<file path="src/rtl/seg_display_arbiter.sv">
// seg_display_arbiter: round-robin owner of the 4-digit BCD display with a minimum hold time
module seg_display_arbiter #(
  parameter int          TICK_DIV   = 1048576,
  parameter int          HOLD_TICKS = 4,
  parameter logic [15:0] IDLE_VALUE = 16'h0000
) (
  input  logic        clk,
  input  logic        reset,
  input  logic        req0,
  input  logic [15:0] val0,
  input  logic        req1,
  input  logic [15:0] val1,
  output logic        gnt0,
  output logic        gnt1,
  output logic        busy,
  output logic [3:0]  d0,
  output logic [3:0]  d1,
  output logic [3:0]  d2,
  output logic [3:0]  d3
);
  localparam logic [1:0] IDLE  = 2'd0;
  localparam logic [1:0] SHOW0 = 2'd1;
  localparam logic [1:0] SHOW1 = 2'd2;
  localparam int TW = $clog2(TICK_DIV);

  logic [TW-1:0] cnt;
  logic          tick;
  logic [1:0]    state;
  logic [1:0]    state_nxt;
  logic [7:0]    hold;
  logic          ptr;
  logic          rel0;
  logic          rel1;
  logic          grant;
  logic [15:0]   src;

  function automatic logic [3:0] bcd(input logic [3:0] n);
    return n > 4'd9 ? 4'd0 : n;
  endfunction

  assign tick = cnt == TW'(TICK_DIV - 1);
  assign rel0 = hold == 8'd0 && (!req0 || req1);
  assign rel1 = hold == 8'd0 && (!req1 || req0);

  // ptr names the requester favoured on the next contended grant from IDLE
  always_comb begin
    state_nxt = state == SHOW0 ? (rel0 ? (req1 ? SHOW1 : IDLE) : SHOW0)
              : state == SHOW1 ? (rel1 ? (req0 ? SHOW0 : IDLE) : SHOW1)
              : (req0 && (!req1 || !ptr)) ? SHOW0
              : req1 ? SHOW1 : IDLE;
  end

  assign grant = state_nxt != state && state_nxt != IDLE;
  assign src   = state == SHOW0 ? val0 : state == SHOW1 ? val1 : IDLE_VALUE;
  assign gnt0  = state == SHOW0;
  assign gnt1  = state == SHOW1;
  assign busy  = gnt0 | gnt1;

  always_ff @(posedge clk or negedge reset) begin
    if (!reset) begin
      cnt   <= '0;
      state <= IDLE;
      hold  <= 8'd0;
      ptr   <= 1'b0;
      d0    <= 4'd0;
      d1    <= 4'd0;
      d2    <= 4'd0;
      d3    <= 4'd0;
    end else begin
      cnt   <= tick ? '0 : cnt + TW'(1);
      state <= state_nxt;
      if (grant) hold <= 8'(HOLD_TICKS);
      else if (tick && hold != 8'd0) hold <= hold - 8'd1;
      if (grant) ptr <= state_nxt == SHOW0;
      d0 <= bcd(src[15:12]);
      d1 <= bcd(src[11:8]);
      d2 <= bcd(src[7:4]);
      d3 <= bcd(src[3:0]);
    end
  end
endmodule

</file>
<file path="config.mk">
export PLATFORM = asap7
export DESIGN_NAME = seg_display_arbiter
export DESIGN_NICKNAME = d
export VERILOG_FILES = /design/src/rtl/seg_display_arbiter.sv
export SDC_FILE = /design/constraint.sdc
export NUM_CORES = 1
export LEC_CHECK = 0
export ABC_AREA = 1
export BUFFER_PORTS_ARGS = -buffer_cell BUFx3_ASAP7_75t_R
export CAP_MARGIN = 20
export CORE_UTILIZATION = 45
export CORNER = TC
export CTS_BUF_LIST = BUFx8_ASAP7_75t_R
export CTS_CLUSTER_DIAMETER = 30
export CTS_CLUSTER_SIZE = 20
export DETAILED_ROUTE_END_ITERATION = 12
export PLACE_DENSITY_LB_ADDON = 0.2
export SYNTH_ARGS = -nofsm -noshare
export SYNTH_HDL_FRONTEND = slang
export SYNTH_SLANG_ARGS = --single-unit
</file>
<file path="constraint.sdc">
# times in ps, capacitances in fF
create_clock -name clk -period 250 [get_ports clk]
set_input_delay 25 -clock clk [delete_from_list [all_inputs] [get_ports clk]]
set_output_delay 25 -clock clk [all_outputs]
set_load 5 [all_outputs]
</file>
* Word level (Yosys, flattened, before mapping) *
Cells that the tools add are included.

storage, ports and cells
  latch bits = 0
  memory bits (writable) = 0
  ROM bits = 0
  memories = 0
  bits in registers = 47
  logic and storage cells = 51
  output and inout port bits = 19
  bits of input ports = 36

operators by class
  bitwise logic cells = 1
  add/subtract/negate cells = 2
  mux-type cells = 16
  shift operators = 0
  reductions and logical operators = 15
  equal/unequal tests = 5
  $mul = 0
  divide/modulo/power cells = 0
  magnitude comparators = 4

operators with widths
  kind                   count
  $mux 16                2
  $add 20x1->20 const B  1
  $eq 20x20->1 const B   1
  $mux 20                1
  $gt 4x4->1 const B     4
  $mux 4                 4
  $mux 8                 2
  $mux 2                 6
  $logic_not 8->1        1
  $reduce_bool 8->1      1
  $sub 8x1->8 const B    1
  $logic_and 1x1->1      5
  $eq 2x1->1 const B     2
  $reduce_bool 2->1      2
  $logic_not 1->1        3
  $logic_or 1x1->1       3
  $eq 2x2->1 const B     1
  $ne 2x2->1             1
  $mux 1                 1
  $or 1x1->1             1

* Longest topological paths before layout *
Gate-level depths: netlist of the first run.

  depth in word-level cells = 9
  depth in mapped cells = 8
  gate-level depth less buffers = 8

* Worst setup path before layout of the first run *
No wires, ideal clock.

  path type = register -> register
  from = register cnt[0]
  to = register hold[3]
  period minus slack after synthesis = 294.4 ps
  path buffers = 0
  stages on the path, launching flop included = 9
  data arrival time = 266.2 ps
  setup time = 28.2 ps
  path slack = -44.4 ps
  data required time = 221.8 ps
  cell sequence = DFFASRHQNx1 NOR2x2 NAND3x2 NOR3x2 NAND3x2 NOR2x2 INVx1 NAND2x2 OAI21x1

between the ends
  longest elaborated chain between the ends = 3

RTL lines
  what                                line  source
  start: declaration                  26    logic [TW-1:0] cnt;
  start signal: assignment            70    cnt <= tick ? '0 : cnt + TW'(1);
  $eq 20x20->1                        41    assign tick = cnt == TW'(TICK_DIV - 1);
  $logic_and 1x1->1                   73    else if (tick && hold != 8'd0) hold <= hold - 8'd1;
  $reduce_bool 2->1 (no source line)  --
  end signal: assignment              72    if (grant) hold <= 8'(HOLD_TICKS);
  end signal: assignment              73
  end: declaration                    30    logic [7:0] hold;

Every way passes these cells.
A chain may end at the register's enable or synchronous reset.

* Final worst setup path of the first run *
  from = register state[0]
  to = register hold[1]

between the ends
  longest elaborated chain between the ends = 6
  elaborated cells between the ends (all ways) = 9
  those cells by class = eq/ne: 3; mux: 3; reduce/logical: 3

RTL lines
  what                                                    line  source
  start: declaration                                      28    logic [1:0] state;
  start signal: assignment                                71    state <= state_nxt;
  $eq 2x2->1                                              48    : state == SHOW1 ? (rel1 ? (req0 ? SHOW0 : IDLE) : SHOW1)
  $mux 2                                                  48
  $mux 2                                                  47    state_nxt = state == SHOW0 ? (rel0 ? (req1 ? SHOW1 : IDLE) : SHOW0)
  $ne 2x2->1 / $reduce_bool 2->1 (equally long branches)  53    assign grant = state_nxt != state && state_nxt != IDLE;
  $logic_and 1x1->1 (*)                                   53
  $mux 8 / $reduce_bool 2->1 (equally long branches)      --

Every way passes the cells marked *; elsewhere a longest branch is shown, timed or not.

==> results of run 1 <==
==> cells by family (layout without fill, tap and decap cells) <==
logic type | after synthesis | count (layout) | synth area share, %
simple gates | 88 | 88 | 25.2
flops | 47 | 47 | 47.7
buf+inv | 45 | 155 | 5.66
xor+xnor | 18 | 18 | 7.73
other cells | 1 | 47 | 0.117
compound gates | 41 | 41 | 13.5
==> registers in the layout, indices dropped and copies added, names as in the netlist <==
name,flops
cnt,20
hold,8
d0,4
d1,4
d2,4
d3,4
state,2
ptr,1
==> cell type report <==
type | instances | area, um^2 | share of cell area, %
Tie cell | 47 | 2.06 | 3.92
Inverter | 42 | 1.92 | 3.67
Clock buffer | 7 | 1.22 | 2.34
Multi-Input combinational cell | 147 | 17.7 | 33.7
Timing Repair Buffer | 105 | 9.75 | 18.6
Sequential cell | 47 | 17.8 | 34.0
Clock inverter | 1 | 0.0437 | 0.0834
Tap cell | 66 | 1.92 | 3.67
==> power by group <==
part,internal (mW),total (mW),switching [mW]
clock,0.0956,0.164,0.0684
sequential,0.147,0.148,0.00108
combinational,0.0226,0.0527,0.0300
==> worst max-delay path: stages, from the launching register on <==
cell and delay [ps]:
DFFASRHQNx1_ASAP7_75t_R 72, NAND2x2_ASAP7_75t_R 28, AND2x2_ASAP7_75t_R 25, AO21x1_ASAP7_75t_R 19
NOR2x1_ASAP7_75t_R 15, AOI21x1_ASAP7_75t_R 17, BUFx6f_ASAP7_75t_R 25, NAND2x2_ASAP7_75t_R 16
OAI21x1_ASAP7_75t_R 15
==> path summary, 6_finish.rpt <==
kind                          start      end  slack [ps]  depth (start not counted)
max                        state[0]  hold[1]          -4                          8
min                         val1[1]    d3[1]         0.3                          3
max reg2reg                state[0]  hold[1]          -4                          8
min reg2reg                     ptr      ptr          58                          1
max in group asynchronous     reset    d0[3]         205                          2
min in group asynchronous     reset  hold[2]          12                          2
==> timing repair <==
| action | CTS | global route |
|---|---|---|
| gates resized for setup | 6 | 7 |
| cloned | 0 | 0 |
| hold endpoints to repair | 11 | 0 |
| setup endpoints to repair | 10 | 15 |
| pin swaps | 10 | 2 |
| setup buffers | 5 | 1 |
| hold buffers | 9 | 0 |
==> cell usage after synthesis, drive strengths merged <==
| cell | number | share of area, % |
|---|---|---|
| AND2 | 7 | 1.8 |
| AND3 | 10 | 2.3 |
| AND4 | 3 | 0.82 |
| AO21 | 3 | 0.70 |
| AO22 | 4 | 1.4 |
| AOI21 | 11 | 3.4 |
| AOI22 | 12 | 4.7 |
| BUF | 3 | 0.59 |
| DFFASRHQN | 47 | 48 |
| INV | 42 | 5.1 |
| NAND2 | 26 | 6.6 |
| NAND3 | 6 | 3.3 |
| NOR2 | 30 | 7.7 |
| NOR3 | 5 | 2.5 |
| OA21 | 3 | 0.82 |
| OAI21 | 8 | 2.5 |
| OR4 | 1 | 0.27 |
| TIEHI | 1 | 0.12 |
| XOR2 | 18 | 7.7 |
==> metrics by stage <==
| step | hold WS [ps] | TNS, ps | util (%) |
|---|---|---|---|
| floorplan | 3.84 | -322 | - |
| global placement | 45.8 | -40.9 | 60.8 |
| detailed placement | 46.5 | -60.5 | 60.8 |
| CTS | 1.43 | -21.9 | 64.3 |
| global route | 2.31 | -110 | 64.8 |
| finish | 0.308 | -15.5 | 64.8 |
==> metal layers <==
layer	up-vias	share of wire [%]	track usage [%]
M7	-	0	0
M6	0	0	0
M5	0	5.0	2.18
M4	37	7.9	2.66
M3	118	50	13.7
M2	1333	37	13.7
M1	1019	-	-
==> tab_implementation.tex, run 1 <==
\begin{tabular}{lr}
\hline
Metric & Value \\
\hline
\multicolumn{2}{l}{\textbf{Power}} \\
\quad Static leakage & 46.7 nW \\
\quad PD cells & 6970 nW/um\^{}2 \\
\quad Maximum ir drop on the vdd rail & 2.64 mV \\
\quad Final Total Pwr & between 0.3 and 0.4 mW \\
\multicolumn{2}{l}{\textbf{Final layout}} \\
\quad Total of fill cells in the finished design & 447 \\
\quad Final Cell Area & 52.4 um\^{}2 \\
\quad Final nets & 431 \\
\quad Share of cells above drive strength 1 & 40.2\% \\
\quad Synth-to-Final Area Change & 40.4\% \\
\quad Most common cell after layout, fill and taps aside & BUFx3\_ASAP7\_75t\_R \\
\quad Commonest cells after routing, fill and taps aside & BUFx3\_ASAP7\_75t\_R (86), DFFASRHQNx1\_ASAP7\_75t\_R (47), TIEHIx1\_ASAP7\_75t\_R (47) \\
\quad Non-filler cells, final & roughly 460 \\
\quad Diode insertion count for antenna repair & 0 \\
\multicolumn{2}{l}{\textbf{Detailed routing}} \\
\quad Wire length on M2 & 230 um \\
\quad Count of routing violations after the opening detailed-route iteration & 46 \\
\quad Post-detailed-route count of antenna-violating nets & 0 \\
\quad Average vias per placed instance & between 5 and 6 \\
\quad Routed via count & between 2000 and 3000 \\
\quad Amount of wire on M3 after detailed routing & 308 um \\
\quad Number of detailed-route iterations in the first pass & 2 \\
\quad Detailed-routed wire length on M4 & $\sim$50 um \\
\quad DR WL/cell & 1.34 um \\
\quad Post-route DRC & 0 \\
\quad Final Routed Wirelength & roughly 620 um \\
\multicolumn{2}{l}{\textbf{Synth}} \\
\quad Sequential element share of the synthesized area & 47.7\% \\
\quad Register bit total from synthesis & 47 \\
\quad Yosys warning count & 1 \\
\quad Synthesized area per cell & 0.156 um\^{}2 \\
\quad Distinct cell type count after synthesis & 25 \\
\quad Cell count after synthesis & 240 \\
\quad Synthesized area & $\sim$37 um\^{}2 \\
\multicolumn{2}{l}{\textbf{Floorplan}} \\
\quad DIE AREA & 123 um\^{}2 \\
\quad I/O pin total & 55 \\
\quad Initial standard-cell utilization of the core & 46.2\% \\
\quad Die Height & 11.1 um \\
\quad Core Box Area & between 80 and 90 um\^{}2 \\
\quad Row count & 33 \\
\quad Overall die width & 11.1 um \\
\multicolumn{2}{l}{\textbf{Job}} \\
\quad Number of max-cap violations & 0 \\
\multicolumn{2}{l}{\textbf{Worst setup path}} \\
\quad Arrival time of data at the critical path endpoint & 284 ps \\
\quad Worst path required time & 280 ps \\
\quad Highest fanout seen on the critical path & 8 \\
\quad Crit path kind & flop to flop \\
\quad CP startpoint kind & flop \\
\quad Crit. End Element & flop \\
\multicolumn{2}{l}{\textbf{STA}} \\
\quad Share of the cycle needed by the critical path after routing & 102\% \\
\quad F\_max & 3940 MHz \\
\quad Number of pins with negative max-slew slack in the final report & 0 \\
\quad Total of endpoints with negative setup slack in the final report & 5 \\
\quad Max-slew headroom & 55.3\% \\
\quad Unrepaired setup endpoints after global routing & true \\
\quad Final number of hold-violating endpoints & 0 \\
\quad Transition time of the tightest slew-check pin & 143 ps \\
\quad Minimum setup slack in the final design & -4.10 ps \\
\quad Minimum period implied by the final worst setup slack & between 200 and 300 ps \\
\quad Layout Skew & 3.07 ps \\
\multicolumn{2}{l}{\textbf{Clock network}} \\
\quad Number of levels the H-tree was split into & 2 \\
\quad Clock sink count & 47 \\
\quad CTS tree & built \\
\quad Clock root buffer & BUFx8\_ASAP7\_75t\_R \\
\quad Clock transition time at the flip-flop clock pins of the worst setup and hold paths & $\sim$18 ps \\
\quad Clock latency at the later pin of the worst-skew pair & 49 ps \\
\quad Cts bufs inserted & 5 \\
\quad Maximum number of buffers from clock root to sink & 2 \\
\multicolumn{2}{l}{\textbf{Place}} \\
\quad Placer congestion estimate & roughly 0.54 \\
\quad \# port buffers & 54 \\
\quad Cell Area, Placed & 49.2 um\^{}2 \\
\quad Worst slack at placement & -11.0 ps \\
\quad Count of placed standard cells including taps & 439 \\
\quad Detailed placement HPWL & roughly 500 um \\
\multicolumn{2}{l}{\textbf{Global routing}} \\
\quad Total congestion overflow after global routing & 0 \\
\quad Total track usage & 6.60\% \\
\quad First-pass GRT wire length & about 1100 um \\
\quad Via count of the first global-routing pass & 2545 \\
\quad Maximum number of pins on one net before global-route repair & 48 \\
\multicolumn{2}{l}{\textbf{Min path}} \\
\quad Worst Hold Class & input port to flop \\
\multicolumn{2}{l}{\textbf{Status}} \\
\quad Result of the run & finished with violations \\
\quad Violated checks & setup timing \\
\hline
\end{tabular}
Power figures use the tool's default switching activity.
==> run 2: changes to the inputs <==
--- a/config.mk
+++ b/config.mk
@@ -8,10 +8,11 @@
 export ABC_AREA = 1
 export BUFFER_PORTS_ARGS = -buffer_cell BUFx3_ASAP7_75t_R
 export CAP_MARGIN = 20
-export CORE_UTILIZATION = 45
+export CELL_PAD_IN_SITES_DETAIL_PLACEMENT = 1
+export CELL_PAD_IN_SITES_GLOBAL_PLACEMENT = 2
+export CORE_UTILIZATION = 35
 export CORNER = TC
 export CTS_BUF_LIST = BUFx8_ASAP7_75t_R
-export CTS_CLUSTER_DIAMETER = 30
 export CTS_CLUSTER_SIZE = 20
 export DETAILED_ROUTE_END_ITERATION = 12
 export PLACE_DENSITY_LB_ADDON = 0.2
==> tab_implementation.tex, run 2 (synthesis results as in run 1) <==
\begin{tabular}{lr}
\hline
Metric & Value \\
\hline
\multicolumn{2}{l}{\textbf{STA}} \\
\quad Max-slew headroom & 52.4\% \\
\quad Transition time of the tightest slew-check pin & 152 ps \\
\quad Share of the cycle needed by the critical path after routing & 103\% \\
\quad Unrepaired setup endpoints after global routing & true \\
\quad Total Neg Setup Slack & -21.3 ps \\
\quad Minimum period implied by the final worst setup slack & 256 ps \\
\quad Number of pins with negative max-slew slack in the final report & 0 \\
\quad Minimum setup slack in the final design & -6.33 ps \\
\quad Total of endpoints with negative setup slack in the final report & 5 \\
\quad Final number of hold-violating endpoints & 0 \\
\quad F\_max & 3900 MHz \\
\quad Layout Skew & 2.35 ps \\
\quad Final-layout worst hold slack & $\sim$1.6 ps \\
\multicolumn{2}{l}{\textbf{Floorplan}} \\
\quad Initial standard-cell utilization of the core & 36.4\% \\
\quad Row count & 37 \\
\quad Core Box Area & 102 um\^{}2 \\
\quad Overall die width & about 12 um \\
\quad I/O pin total & 55 \\
\quad DIE AREA & 152 um\^{}2 \\
\quad Die Height & 12.3 um \\
\multicolumn{2}{l}{\textbf{Detailed routing}} \\
\quad Final Routed Wirelength & roughly 700 um \\
\quad Number of detailed-route iterations in the first pass & 3 \\
\quad DR WL/cell & $\sim$1.5 um \\
\quad Wire length on M2 & 270 um \\
\quad Detailed-routed wire length on M4 & 42 um \\
\quad Routed via count & between 2000 and 3000 \\
\quad Average vias per placed instance & 5.34 \\
\quad Post-route DRC & 0 \\
\quad Count of routing violations after the opening detailed-route iteration & 55 \\
\quad Amount of wire on M3 after detailed routing & 343 um \\
\quad Post-detailed-route count of antenna-violating nets & 0 \\
\multicolumn{2}{l}{\textbf{Clock network}} \\
\quad Number of levels the H-tree was split into & 2 \\
\quad Clock latency at the later pin of the worst-skew pair & 49 ps \\
\quad Clock transition time at the flip-flop clock pins of the worst setup and hold paths & 18 ps \\
\quad CTS tree & built \\
\quad Clock sink count & 47 \\
\quad Clock root buffer & BUFx8\_ASAP7\_75t\_R \\
\quad Cts bufs inserted & 5 \\
\quad Maximum number of buffers from clock root to sink & 2 \\
\multicolumn{2}{l}{\textbf{Worst setup path}} \\
\quad Most Frequent Cell on Critical Path & OAI21x1\_ASAP7\_75t\_R \\
\quad CP startpoint kind & flop \\
\quad CP max stage cell & DFFASRHQNx1\_ASAP7\_75t\_R \\
\quad Crit. End Element & flop \\
\quad Arrival time of data at the critical path endpoint & 287 ps \\
\quad Highest fanout seen on the critical path & 8 \\
\quad Worst path required time & approximately 280 ps \\
\quad Crit path kind & flop to flop \\
\quad Maximum cell stage delay along the critical path & 65 ps \\
\quad Cell chain of the critical path & NAND2x1 > NOR2x1 > AND2x4 > NAND3x1 > OAI21x1 > AOI21x1 > BUFx6f > NAND2x2 > OAI21x1 \\
\multicolumn{2}{l}{\textbf{Final layout}} \\
\quad Biggest register & cnt \\
\quad Diode insertion count for antenna repair & 0 \\
\quad Final cell utilization of the core & 51.8\% \\
\quad Final nets & around 440 \\
\quad Most common cell after layout, fill and taps aside & BUFx3\_ASAP7\_75t\_R \\
\quad Number of flip-flops in the largest register & 20 \\
\quad Share of cells above drive strength 1 & 41.8\% \\
\quad Largest registers & cnt (20), hold (8) \\
\quad Commonest cells after routing, fill and taps aside & BUFx3\_ASAP7\_75t\_R (93), DFFASRHQNx1\_ASAP7\_75t\_R (47), TIEHIx1\_ASAP7\_75t\_R (47) \\
\quad Synth-to-Final Area Change & 42.3\% \\
\multicolumn{2}{l}{\textbf{Global routing}} \\
\quad Via count of the first global-routing pass & 2664 \\
\quad First-pass GRT wire length & about 1200 um \\
\quad Total track usage & just over 6\% \\
\quad Maximum number of pins on one net before global-route repair & 48 \\
\quad Total congestion overflow after global routing & 0 \\
\multicolumn{2}{l}{\textbf{Place}} \\
\quad Worst slack at placement & -10.7 ps \\
\quad Detailed placement HPWL & 582 um \\
\quad Placer congestion estimate & 0.508 \\
\quad \# port buffers & 54 \\
\multicolumn{2}{l}{\textbf{Status}} \\
\quad Result of the run & finished with violations \\
\quad Violated checks & setup timing \\
\multicolumn{2}{l}{\textbf{Power}} \\
\quad PD cells & 6640 nW/um\^{}2 \\
\quad Static leakage & 47.5 nW \\
\quad Maximum ir drop on the vdd rail & 3.20 mV \\
\quad Final Total Pwr & between 0.3 and 0.4 mW \\
\multicolumn{2}{l}{\textbf{Min path}} \\
\quad Worst Hold Class & input port to flop \\
\multicolumn{2}{l}{\textbf{Job}} \\
\quad Number of max-cap violations & 0 \\
\hline
\end{tabular}
-- run 2: cell count changes in the layout (fill, tap and decap cells not counted), moves of 2 or more --
cell,previous run,this run
BUFx6f_ASAP7_75t_R,9,7
INVx1_ASAP7_75t_R,37,35
BUFx8_ASAP7_75t_R,7,5
INVx4_ASAP7_75t_R,0,2
BUFx2_ASAP7_75t_R,9,11
BUFx3_ASAP7_75t_R,86,93
INVx2_ASAP7_75t_R,6,8
-- run 2: per-layer routing --
metal	GRT usage [%]	share of wire [%]
M2	12.9	38
M7	0	0
M6	0	0
M3	12.4	48
M4	2.17	5.9
M5	2.76	7.9
-- run 2: area by class of cell --
class,count,area [um^2]
clock buffers,5,0.875
repair buffers,113,10.3
well taps,74,2.16
inverters,42,1.94
clock inverters,3,0.233
flip-flops and latches,47,17.8
fillers,730,49.4
tie cells,47,2.06
multi-input cells,147,17.7
-- run 2: final timing paths --
check                        start       to  slack (ps)  cells after the start
max                        hold[3]  hold[4]          -6                      9
min                        val1[9]    d1[1]           2                      3
max reg2reg                hold[3]  hold[4]          -6                      9
min reg2reg                    ptr      ptr          58                      1
max in group asynchronous    reset    d3[3]         202                      2
min in group asynchronous    reset  hold[3]           7                      2
-- run 2: critical path: cells and delay by family (launching register included) --
kind / cells / cell delay [ps]
buf+inv: 1 / 24
compound gates: 3 / 48
flops: 1 / 65
simple gates: 5 / 98
-- run 2: what timing repair did --
action                     4_1_cts  5_1_grt
setup endpoints to repair       14       16
pin swaps                       10        4
hold buffers                    10        1
setup buffers                    5        2
resized for setup                5        9
hold endpoints to repair        12        1
-- run 2: metrics by stage --
stage,instances,instance area [um^2]
2_1_floorplan,286,39.4
3_3_place_gp,452,49.8
3_5_place_dp,452,49.8
4_1_cts,475,52.3
5_1_grt,478,53.1
6_report,478,53.1
-- run 2: report_power, final --
part | internal, mW | total, mW | switching (mW) | leakage, nW
registers | 0.147 | 0.148 | 0.00110 | 7.47
logic | 0.0230 | 0.0534 | 0.0303 | 38.6
clock network | 0.0733 | 0.151 | 0.0776 | 1.45
==> run 3: changes to the inputs <==
--- a/config.mk
+++ b/config.mk
@@ -15,6 +15,7 @@
 export CTS_BUF_LIST = BUFx8_ASAP7_75t_R
 export CTS_CLUSTER_SIZE = 20
 export DETAILED_ROUTE_END_ITERATION = 12
+export HOLD_SLACK_MARGIN = 6.0
 export PLACE_DENSITY_LB_ADDON = 0.2
 export SYNTH_ARGS = -nofsm -noshare
 export SYNTH_HDL_FRONTEND = slang
==> tab_implementation.tex, run 3 (synthesis results as in run 1) <==
\begin{tabular}{lr}
\hline
Metric & Value \\
\hline
\multicolumn{2}{l}{\textbf{Floorplan}} \\
\quad Row count & 37 \\
\quad Overall die width & 12.3 um \\
\quad Core Box Area & 102 um\^{}2 \\
\quad DIE AREA & 152 um\^{}2 \\
\quad Initial standard-cell utilization of the core & 36.4\% \\
\quad Die Height & 12.3 um \\
\quad I/O pin total & 55 \\
\multicolumn{2}{l}{\textbf{STA}} \\
\quad Final-layout worst hold slack & 7.50 ps \\
\quad Minimum period implied by the final worst setup slack & 256 ps \\
\quad Unrepaired setup endpoints after global routing & true \\
\quad Transition time of the tightest slew-check pin & 150 ps \\
\quad Minimum setup slack in the final design & -6.28 ps \\
\quad Number of pins with negative max-slew slack in the final report & 0 \\
\quad Total of endpoints with negative setup slack in the final report & 6 \\
\quad F\_max & $\sim$4000 MHz \\
\quad Layout Skew & 2.45 ps \\
\quad Max-slew headroom & 53.0\% \\
\quad Share of the cycle needed by the critical path after routing & 103\% \\
\quad Final number of hold-violating endpoints & 0 \\
\multicolumn{2}{l}{\textbf{Worst setup path}} \\
\quad Most Frequent Cell on Critical Path & OAI21x1\_ASAP7\_75t\_R \\
\quad Crit. End Element & flop \\
\quad Crit path kind & flop to flop \\
\quad Arrival time of data at the critical path endpoint & 287 ps \\
\quad Worst path required time & $\sim$280 ps \\
\quad Highest fanout seen on the critical path & 8 \\
\quad CP max stage cell & DFFASRHQNx1\_ASAP7\_75t\_R \\
\quad Setup slack of the most critical reg-to-reg path & -6 ps \\
\quad Cell chain of the critical path & NAND2x1 > NOR2x1 > AND2x4 > NAND3x1 > OAI21x1 > AOI21x1 > BUFx6f > NAND2x2 > OAI21x1 \\
\quad CP startpoint kind & flop \\
\quad Maximum cell stage delay along the critical path & 65 ps \\
\multicolumn{2}{l}{\textbf{Clock network}} \\
\quad Maximum number of buffers from clock root to sink & 2 \\
\quad Number of levels the H-tree was split into & 2 \\
\quad Clock transition time at the flip-flop clock pins of the worst setup and hold paths & 18 ps \\
\quad Clock sink count & 47 \\
\quad CTS tree & built \\
\quad Clock root buffer & BUFx8\_ASAP7\_75t\_R \\
\quad Cts bufs inserted & 5 \\
\quad Clock latency at the later pin of the worst-skew pair & between 40 and 50 ps \\
\multicolumn{2}{l}{\textbf{Place}} \\
\quad Placer congestion estimate & 0.508 \\
\quad Detailed placement HPWL & $\sim$580 um \\
\quad Cell Area, Placed & between 40 and 50 um\^{}2 \\
\quad \# port buffers & 54 \\
\multicolumn{2}{l}{\textbf{Job}} \\
\quad Number of max-cap violations & 0 \\
\multicolumn{2}{l}{\textbf{Global routing}} \\
\quad Maximum number of pins on one net before global-route repair & 48 \\
\quad Total congestion overflow after global routing & 0 \\
\quad Via count of the first global-routing pass & 2765 \\
\quad First-pass GRT wire length & between 1000 and 1500 um \\
\quad Total track usage & 6.28\% \\
\multicolumn{2}{l}{\textbf{Detailed routing}} \\
\quad Post-detailed-route count of antenna-violating nets & 0 \\
\quad Final Routed Wirelength & 739 um \\
\quad Post-route DRC & 0 \\
\quad Count of routing violations after the opening detailed-route iteration & 43 \\
\quad Average vias per placed instance & 5.33 \\
\quad Number of detailed-route iterations in the first pass & 3 \\
\quad Routed via count & 2652 \\
\quad DR WL/cell & $\sim$1.5 um \\
\multicolumn{2}{l}{\textbf{Power}} \\
\quad Maximum ir drop on the vdd rail & 3.46 mV \\
\quad Static leakage & 49.4 nW \\
\quad PD cells & 6550 nW/um\^{}2 \\
\multicolumn{2}{l}{\textbf{Final layout}} \\
\quad Diode insertion count for antenna repair & 0 \\
\quad Total of fill cells in the finished design & 736 \\
\quad Final nets & 459 \\
\quad Final Cell Area & 54.7 um\^{}2 \\
\quad Commonest cells after routing, fill and taps aside & BUFx3\_ASAP7\_75t\_R (93), DFFASRHQNx1\_ASAP7\_75t\_R (47), TIEHIx1\_ASAP7\_75t\_R (47) \\
\quad Share of cells above drive strength 1 & around 45\% \\
\quad Largest registers & cnt (20), hold (8) \\
\quad Most common cell after layout, fill and taps aside & BUFx3\_ASAP7\_75t\_R \\
\quad Biggest register & cnt \\
\quad Synth-to-Final Area Change & 46.6\% \\
\quad Number of flip-flops in the largest register & 20 \\
\multicolumn{2}{l}{\textbf{Min path}} \\
\quad Worst Hold Class & input port to async pin \\
\multicolumn{2}{l}{\textbf{Status}} \\
\quad Result of the run & finished with violations \\
\quad Violated checks & setup timing \\
\hline
\end{tabular}
==> run 3: cell types whose count changed in the layout (fill, tap and decap cells not counted), sizes merged <==
| cell | delta |
|---|---|
| BUF | +20 |
==> run 3: timing repair <==
action,in CTS,in global routing
pin swaps,10,4
resized for setup,5,11
setup endpoints to repair,14,16
hold buffers,30,1
hold endpoints to repair,63,1
setup buffers,5,2
cloned,0,0
==> run 3: final timing paths <==
check | startpoint | end | cells past startpoint
max | hold[3] | hold[4] | 9
min | reset | hold[3] | 2
max reg2reg | hold[3] | hold[4] | 9
min reg2reg | ptr | ptr | 1
max in group asynchronous | reset | d3[1] | 2
min in group clk | val0[10] | d1[0] | 4
==> run 3: layer usage <==
layer  global-route usage, %  up-vias  wire, um
M3                      12.9       90       364
M4                      2.12       45        40
M7                         0        -         0
M1                         -     1075         -
M6                         0        0         0
M5                      2.49        0        51
M2                      13.3     1442       283
==> run 3: critical path, delay by kind of cell, from the launching register on <==
| kind | cells | cell delay [ps] |
|---|---|---|
| and+or+nand+nor | 5 | 98 |
| AOI/OAI and AO/OA | 3 | 48 |
| buffers and inverters | 1 | 24 |
| DFF | 1 | 65 |
==> run 3: final cells by class <==
type	count	area (um^2)	share of cell area, %
clock buffer	5	0.875	1.60
inverter	42	1.94	3.54
tie	47	2.06	3.76
multi-input combinational	147	17.7	32.4
timing repair buffer	133	11.9	21.8
sequential	47	17.8	32.6
tap	74	2.16	3.94
clock inverter	3	0.233	0.426
==> run 3: power by group <==
group | internal, mW | switching (mW) | leakage (nW) | total (mW)
combinational | 0.0270 | 0.0319 | 40.5 | 0.0589
clock | 0.0733 | 0.0777 | 1.45 | 0.151
sequential | 0.147 | 0.00110 | 7.47 | 0.148
==> run 3: per-stage QoR <==
| stage | power [mW] | setup slack, ps | setup TNS, ps | instances | utilization, % |
|---|---|---|---|---|---|
| after floorplan | 0.176 | -41.2 | -322 | 286 | - |
| after global placement | 0.203 | -7.14 | -50.4 | 452 | 48.6 |
| after detailed placement | 0.203 | -10.7 | -80.9 | 452 | 48.6 |
| after CTS | 0.361 | -5.80 | -26.6 | 495 | 52.5 |
| after global routing | 0.373 | -15.5 | -130 | 498 | 53.4 |
| final | 0.358 | -6.28 | -21.0 | 498 | 53.4 |
